## src/rtl/execute_stage.sv

```systemverilog
// Execute stage: single-cycle ALU, branch target, and the EX/MEM pipeline register.
// Define M_EXT_EN to compile in the iterative MUL/DIV/REM unit and its stall FSM.
module execute_stage #(
    parameter int ADDR_WIDTH = 64,
    parameter int DATA_WIDTH = 64,
    parameter int REG_ADDR_W = 5
) (
    input  logic                  i_clk,
    input  logic                  i_arst,
    input  logic                  i_valid,
    input  logic                  i_flush,
    input  logic [ADDR_WIDTH-1:0] i_pc,
    input  logic [ADDR_WIDTH-1:0] i_pc_plus4,
    input  logic [DATA_WIDTH-1:0] i_rs1_data,
    input  logic [DATA_WIDTH-1:0] i_rs2_data,
    input  logic [DATA_WIDTH-1:0] i_imm_ext,
    input  logic [REG_ADDR_W-1:0] i_rd_addr,
    input  logic                  i_alu_src,
    input  logic [4:0]            i_alu_control,
    input  logic [2:0]            i_result_src,
    input  logic                  i_mem_we,
    input  logic                  i_reg_we,
    output logic                  o_stall,
    output logic [ADDR_WIDTH-1:0] o_pc_plus4,
    output logic [ADDR_WIDTH-1:0] o_pc_target,
    output logic [DATA_WIDTH-1:0] o_alu_result,
    output logic [DATA_WIDTH-1:0] o_write_data,
    output logic [DATA_WIDTH-1:0] o_imm_ext,
    output logic [REG_ADDR_W-1:0] o_rd_addr,
    output logic [2:0]            o_result_src,
    output logic                  o_mem_we,
    output logic                  o_reg_we
);

    localparam int SHW = $clog2(DATA_WIDTH);

    logic        [DATA_WIDTH-1:0] opb_p0;
    logic signed [DATA_WIDTH-1:0] rs1_s_p0;
    logic signed [DATA_WIDTH-1:0] opb_s_p0;
    logic        [SHW-1:0]        shamt_p0;
    logic        [DATA_WIDTH-1:0] alu_res_p0;
    logic        [DATA_WIDTH-1:0] result_p0;
    logic        [ADDR_WIDTH-1:0] target_p0;
    logic                         vld_p0;
    logic                         stall;

    // ---- stage p0: operand select, ALU, branch target ----
    assign opb_p0    = i_alu_src ? i_imm_ext : i_rs2_data;
    assign rs1_s_p0  = i_rs1_data;
    assign opb_s_p0  = opb_p0;
    assign shamt_p0  = opb_p0[SHW-1:0];
    assign target_p0 = i_pc + ADDR_WIDTH'(i_imm_ext);

    always_comb begin
        alu_res_p0 = '0;
        case (i_alu_control)
            5'd0: alu_res_p0 = i_rs1_data + opb_p0;
            5'd1: alu_res_p0 = i_rs1_data - opb_p0;
            5'd2: alu_res_p0 = i_rs1_data & opb_p0;
            5'd3: alu_res_p0 = i_rs1_data | opb_p0;
            5'd4: alu_res_p0 = i_rs1_data ^ opb_p0;
            5'd5: alu_res_p0 = i_rs1_data << shamt_p0;
            5'd6: alu_res_p0 = i_rs1_data >> shamt_p0;
            5'd7: alu_res_p0 = rs1_s_p0 >>> shamt_p0;
            5'd8: alu_res_p0 = {{(DATA_WIDTH-1){1'b0}}, rs1_s_p0 < opb_s_p0};
            5'd9: alu_res_p0 = {{(DATA_WIDTH-1){1'b0}}, i_rs1_data < opb_p0};
            default: alu_res_p0 = '0;
        endcase
    end

`ifdef M_EXT_EN
    localparam int CNT_W = $clog2(DATA_WIDTH + 1);

    typedef enum logic [1:0] {IDLE, BUSY, DONE} state_t;

    state_t                  state_q, state_d;
    logic [CNT_W-1:0]        cnt_q;
    logic [DATA_WIDTH-1:0]   acc_q, opa_q, opb_q;
    logic                    mul_mode_q, quo_neg_q, rem_neg_q, div_zero_q;
    logic                    is_iter, is_signed_div, accept;
    logic [DATA_WIDTH:0]     rem_sh;
    logic                    fits;
    logic [DATA_WIDTH-1:0]   iter_res;

    function automatic logic [DATA_WIDTH-1:0] apply_sign(input logic [DATA_WIDTH-1:0] mag,
                                                         input logic neg);
        return neg ? -mag : mag;
    endfunction

    assign is_iter       = (i_alu_control == 5'd16) ||
                           (i_alu_control >= 5'd18 && i_alu_control <= 5'd21);
    assign is_signed_div = (i_alu_control == 5'd18) || (i_alu_control == 5'd20);
    assign accept        = (state_q == IDLE) && i_valid && is_iter && !i_flush && !i_arst;

    always_comb begin
        state_d = state_q;
        stall   = 1'b0;
        case (state_q)
            IDLE: if (accept) begin
                state_d = BUSY;
                stall   = 1'b1;
            end
            BUSY: begin
                stall = 1'b1;
                if (cnt_q == CNT_W'(1)) state_d = DONE;
            end
            DONE:    state_d = IDLE;
            default: state_d = IDLE;
        endcase
        if (i_flush) state_d = IDLE;
    end

    always_ff @(posedge i_clk) begin
        if (i_arst) begin
            state_q <= IDLE;
            cnt_q   <= '0;
        end else begin
            state_q <= state_d;
            if (i_flush)                cnt_q <= '0;
            else if (accept)            cnt_q <= CNT_W'(DATA_WIDTH);
            else if (state_q == BUSY)   cnt_q <= cnt_q - CNT_W'(1);
        end
    end

    // Restoring-divide step: remainder shifts in the next dividend bit from opa.
    assign rem_sh = {acc_q, opa_q[DATA_WIDTH-1]};
    assign fits   = rem_sh[DATA_WIDTH] || (rem_sh[DATA_WIDTH-1:0] >= opb_q);

    always_ff @(posedge i_clk) begin
        if (accept) begin
            mul_mode_q <= (i_alu_control == 5'd16);
            quo_neg_q  <= is_signed_div && (i_rs1_data[DATA_WIDTH-1] ^ opb_p0[DATA_WIDTH-1]);
            rem_neg_q  <= is_signed_div && i_rs1_data[DATA_WIDTH-1];
            div_zero_q <= (opb_p0 == '0);
            acc_q      <= '0;
            opa_q      <= apply_sign(i_rs1_data, is_signed_div && i_rs1_data[DATA_WIDTH-1]);
            opb_q      <= apply_sign(opb_p0, is_signed_div && opb_p0[DATA_WIDTH-1]);
        end else if (state_q == BUSY) begin
            if (mul_mode_q) begin
                acc_q <= acc_q + (opa_q[0] ? opb_q : '0);
                opa_q <= opa_q >> 1;
                opb_q <= opb_q << 1;
            end else begin
                acc_q <= fits ? (rem_sh[DATA_WIDTH-1:0] - opb_q) : rem_sh[DATA_WIDTH-1:0];
                opa_q <= {opa_q[DATA_WIDTH-2:0], fits};
            end
        end
    end

    always_comb begin
        iter_res = '0;
        case (i_alu_control)
            5'd16:        iter_res = acc_q;
            5'd18, 5'd19: iter_res = div_zero_q ? '1 : apply_sign(opa_q, quo_neg_q);
            5'd20, 5'd21: iter_res = apply_sign(acc_q, rem_neg_q);
            default:      iter_res = '0;
        endcase
    end

    assign result_p0 = (state_q == DONE) ? iter_res : alu_res_p0;
`else
    assign stall     = 1'b0;
    assign result_p0 = alu_res_p0;
`endif

    assign o_stall = stall;
    assign vld_p0  = i_valid && !i_flush && !stall;

    // ---- stage p1: EX/MEM pipeline register ----
    always_ff @(posedge i_clk) begin
        if (i_arst || i_flush || stall) begin
            o_pc_plus4   <= '0;
            o_pc_target  <= '0;
            o_alu_result <= '0;
            o_write_data <= '0;
            o_imm_ext    <= '0;
            o_rd_addr    <= '0;
            o_result_src <= '0;
            o_mem_we     <= 1'b0;
            o_reg_we     <= 1'b0;
        end else begin
            o_pc_plus4   <= i_pc_plus4;
            o_pc_target  <= target_p0;
            o_alu_result <= result_p0;
            o_write_data <= i_rs2_data;
            o_imm_ext    <= i_imm_ext;
            o_rd_addr    <= i_rd_addr;
            o_result_src <= i_result_src;
            o_mem_we     <= i_mem_we && vld_p0;
            o_reg_we     <= i_reg_we && vld_p0;
        end
    end

endmodule

```

## config.mk

```make
export PLATFORM = ihp-sg13g2
export DESIGN_NAME = execute_stage
export DESIGN_NICKNAME = d
export VERILOG_FILES = /design/src/rtl/execute_stage.sv
export SDC_FILE = /design/constraint.sdc
export NUM_CORES = 2
export LEC_CHECK = 0
export BUFFER_PORTS_ARGS = -buffer_cell sg13g2_buf_2
export CAP_MARGIN = 10
export CORE_MARGIN = 24
export CORE_UTILIZATION = 45
export DETAILED_ROUTE_END_ITERATION = 10
export PLACE_DENSITY = 0.76
export SYNTH_ARGS = -nofsm -noshare
export SYNTH_HDL_FRONTEND = slang
export SYNTH_SLANG_ARGS = --single-unit
```

## constraint.sdc

```tcl
create_clock -name i_clk -period 8.05 [get_ports i_clk]
set_input_delay 0.805 -clock i_clk [delete_from_list [all_inputs] [get_ports i_clk]]
set_output_delay 0.805 -clock i_clk [all_outputs]
set_load 0.01 [all_outputs]
```

Word-level counts from Yosys, hierarchy flattened
Cells that the tools add are included.
{ "totals": {"elab_cells": 37, "ramBits": 0, "out_inout_bits": 331, "rom_bits": 0, "mem_count": 0, "latch_bits": 0, "inputBits": 340, "reg_bits": 330} }
{ "classes": {"n_lt_le_gt_ge": 2, "multipliers": 0, "div_mod_pow": 0, "n_mux": 2, "eq_ne": 9, "n_shift": 3, "bitwise_logic": 3, "addsub": 3, "reduce_logical": 6} }
{ "ops": {"columns": ["cell", "n"], "rows": [
  ["64-bit case mux with 10 select lines", 1],
  ["64-bit adder", 2],
  ["64-bit less-than comparator", 2],
  ["64-bit bitwise AND", 1],
  ["64-bit two-way mux", 1],
  ["64-bit bitwise OR", 1],
  ["64-bit by 6-bit left shift with 64-bit output", 1],
  ["64-bit by 6-bit >> shifter with 64-bit output", 1],
  ["64-bit by 6-bit >>> shifter with 64-bit output", 1],
  ["64-bit subtractor", 1],
  ["64-bit bitwise XOR", 1],
  ["5-bit by 3-bit == test with 1-bit output (second input constant)", 4],
  ["5-bit by 2-bit == test with 1-bit output (second input constant)", 2],
  ["5-bit by 4-bit == test with 1-bit output (second input constant)", 2],
  ["5-bit by 1-bit == test with 1-bit output (second input constant)", 1],
  ["5-bit zero test", 1],
  ["1-bit logical AND", 3],
  ["1-bit zero test", 1],
  ["1-bit logical OR", 1]
]} }

Logic depth before layout (Yosys ltp)
{ "depth": {"ltp_word": 3, "depth_mapped": 28, "depth_no_buf": 20} }

Worst setup path after synthesis
No wires, ideal clock.
{ "synth_timing": {"kind": "in2reg", "startpoint": "input port i_alu_src", "endpoint": "register o_alu_result[61]", "slack_ns": 4.474, "n_path_buf": 8, "t_arrival_ns": 3.452, "path_stages": 25, "cell_sequence": "buf_16 buf_16 mux2_1 buf_2 and2_1 buf_1 or2_1 buf_2 or4_1 buf_1 nor4_1 a22oi_1 nor4_2 nor3_1 or4_1 buf_4 a21o_1 o21ai_1 buf_2 a21oi_1 nor2_2 a221oi_1 xor2_1 a221oi_1 nor2_1"} }
{ "synth_between": {"elab_chain_cells": 3, "elab_cells_between_ends": 10, "classes_between": "2 x add/sub; 3 x shift; 2 x mux; 3 x bitwise"} }
{ "synth_rtl": {"columns": ["item", "line_no", "rtl"], "rows": [
  ["from (decl)", "18", "input logic i_alu_src,"],
  ["64-bit two-way mux *", "48", "assign opb_p0 = i_alu_src ? i_imm_ext : i_rs2_data;"],
  ["64-bit subtractor, or another cell as far along", "58", "5'd1: alu_res_p0 = i_rs1_data - opb_p0;"],
  ["64-bit case mux with 10 select lines *", "56", "case (i_alu_control)"],
  ["to (signal assigned)", "184", "o_alu_result <= result_p0;"],
  ["to (decl)", "26", "output logic [DATA_WIDTH-1:0] o_alu_result,"]
]} }
Every way passes the cells marked *; elsewhere a longest branch is shown, timed or not.
A chain may end at the register's enable or synchronous reset.

Final worst setup path
{ "layout_timing": {"startpoint": "input port i_alu_src", "endpoint": "register o_alu_result[62]"} }
Same word-level chain as after synthesis.

==> summary.txt <==
Synth Area per Inst: 12.7 µm²
CP max-delay cell: mux2_1
synth unique cells: 42
Post-DP HPWL: 173000 µm
Die ar.: 172000 µm²
vias post-DR: 38100
min Tclk post-route: 4950 ps
outcome: complete, no violations
commonest non-fill, non-tap cell in the layout: buf_2
CTS resizes: 0
Static Leak: 4320 nW
std cell rows: 96
YS warnings: 1
Filler Cells Inserted: 7921
gpl congestion: 0.688
post-synth top area share: 0.268
Worst EP required: 8220 ps
root buf cell: buf_16
CTS tree: built
Pre-Repair DR Iteration Count: 8
Worst Tran Pin Value: 1050 ps
pre-CTS setup slack: 2870 ps
Synth Cell Area: 60300 µm²
P&R area growth vs syn: 14.2%
Max Used Layer: Metal5
fraction of layout cells with a size suffix above 1: 0.136
Final Setup Violations: 0
min-delay src: i_pc_plus4[4]
Worst path most repeated cell: buf_1
fin crit share: 0.615
register area share after synthesis: 0.268
clk sink count: 330
Buf+Inv Stages, Crit Path: 7
Crit. End Element: register
routed wire length: 204000 µm
worst min-delay path class: in2reg
worst setup margin: 3100 ps
Tot GR Track Use: 0.147
CTS buffer count: 51
setup bufs post-CTS: 0
Metal3 wire length: 88900 µm
wire length on Metal4: 21800 µm
endpoints failing hold: 0
die width: 414 µm
final core utilization: 0.519
via/cell ratio: 6.86
area leader, netlist: dfrbpq_1
hold path depth: 2
Worst-path clk slew: 30 ps
post-synthesis cell count: 4751
Worst path depth: 26
top post-synthesis cells by area: dfrbpq_1 (27%), mux2_1 (10%), nor2_1 (7.5%), o21ai_1 (7.3%), buf_1 (6.2%)
max-fanout violation count: 0
Total Power: 0.00542 W
max-slew violations: 0
worst hold endpoint: o_pc_plus4[4]
Remaining Overflow, GRT: 0
wire length on Metal2: 90000 µm
setup_tns: 0 ps
total of max-cap violations: 0
Post-route DRC: 0
Tap Cells: 0
fin nets: 5882
f_max: 0.202 GHz
first-pass GRT wire length: 284000 µm
Iter 0 DRT Violations: 3977
CP peak stage delay: 270 ps
RSZ-0062 raised after global routing: no
WP data arrival: 5120 ps
Antenna Nets Post-Route: 0
Yosys reg bits: 330
antenna violations before repair: 5
height of the die: 414 µm
largest net degree at the start of global routing: 9
crit path launch type: input port
port bufs: 669
core area: 133000 µm²
crit path max fanout: 8
H-tree depth: 3
most frequent cells in the layout: buf_2 (669), nor2_1 (622), o21ai_1 (484), a21oi_1 (391), nand2_1 (387)
IO Count: 671
vias in the first global route: 34900
CP Class: in2reg
Slew Limit Headroom: 0.580
clk buf depth: 3
Initial Utilization: 0.455
largest delay contributor family on the critical path: buffers and inverters
cts hold-fix bufs: 0
VDD IR max: 1.57 mV
WL/cell: 36.7 µm
pwr/cell area: 78.7 nW/µm²
metrics by stage:
step	cell area, µm²	hold slack (ps)	instances
detailed placement	66300	956	5489
global placement	66300	955	5489
floorplan	62700	892	5080
CTS	68900	557	5548
finish	68900	653	5550
global route	68900	529	5549
cell families after synthesis:
kind of cell	share of synthesized area
xor gates and xnor gates	0.0650
other	0.000241
muxes	0.115
AOI/OAI and AO/OA	0.204
buffers and inverters	0.101
and+or+nand+nor	0.247
DFF	0.268
cells in the mapped netlist:
| cell | count |
|---|---|
| buf_2 | 82 |
| buf_8 | 5 |
| nor4_2 | 2 |
| a21oi_1 | 391 |
| nor3_1 | 122 |
| xor2_1 | 84 |
| nor2b_1 | 26 |
| or3_1 | 17 |
| o21ai_1 | 484 |
| dfrbpq_1 | 330 |
| or4_1 | 12 |
| nor2b_2 | 2 |
| nand2_1 | 387 |
| nor2_2 | 4 |
| and2_1 | 313 |
| tiehi | 1 |
| nand3_1 | 84 |
| a21oi_2 | 8 |
| buf_1 | 515 |
| mux2_1 | 333 |
| and3_1 | 30 |
| a22oi_1 | 80 |
| nand3b_1 | 10 |
| inv_2 | 1 |
| nand2b_2 | 1 |
| and4_1 | 5 |
| buf_4 | 31 |
| nor4_1 | 16 |
| or2_1 | 66 |
| a21o_1 | 92 |
| tielo | 1 |
| nor2_1 | 622 |
| nand2b_1 | 53 |
| mux4_1 | 23 |
| nand4_1 | 19 |
| a221oi_1 | 152 |
| xnor2_1 | 186 |
| nand2_2 | 2 |
| and3_2 | 1 |
| buf_16 | 5 |
| nor3_2 | 4 |
| inv_1 | 149 |
sequential cells by signal (all words and copies together), names as in the netlist, 3 cells and up:
register / flops
o_pc_plus4: 64
o_result_src: 3
o_rd_addr: 5
o_pc_target: 64
o_alu_result: 64
o_imm_ext: 64
o_write_data: 64
layout make-up:
type	instances	area, µm²	area share
Multi-Input combinational cell	3631	38100	0.553
Antenna cell	2	10.9	0.000158
Tie cell	331	2400	0.0349
Sequential cell	330	16200	0.235
Timing Repair Buffer	1047	8810	0.128
Clock inverter	2	18.1	0.000263
Inverter	150	818	0.0119
Clock buffer	57	2590	0.0375
worst max path at each step:
stage | endpoint | slack (ps) | start
after floorplan | o_alu_result[61] | 4470 | i_alu_src
after global placement | o_alu_result[62] | 3070 | i_alu_src
after detailed placement | o_alu_result[62] | 2870 | i_alu_src
after CTS | o_alu_result[62] | 3250 | i_alu_src
after global routing | o_alu_result[62] | 2890 | i_alu_src
final | o_alu_result[62] | 3100 | i_alu_src
report_power, final:
group          internal (W)  total [W]  switching, W
clock               0.00103    0.00158      0.000544
sequential          0.00230    0.00232     0.0000116
combinational      0.000581    0.00153      0.000945
total               0.00392    0.00542       0.00150
routing by layer:
metal / global-route usage / vias up
Metal1: - / 17500
Metal5: 0.00376 / -
Metal3: 0.235 / 2751
Metal2: 0.344 / 17500
Metal4: 0.0161 / 281
(Power assumes the default switching activity.)
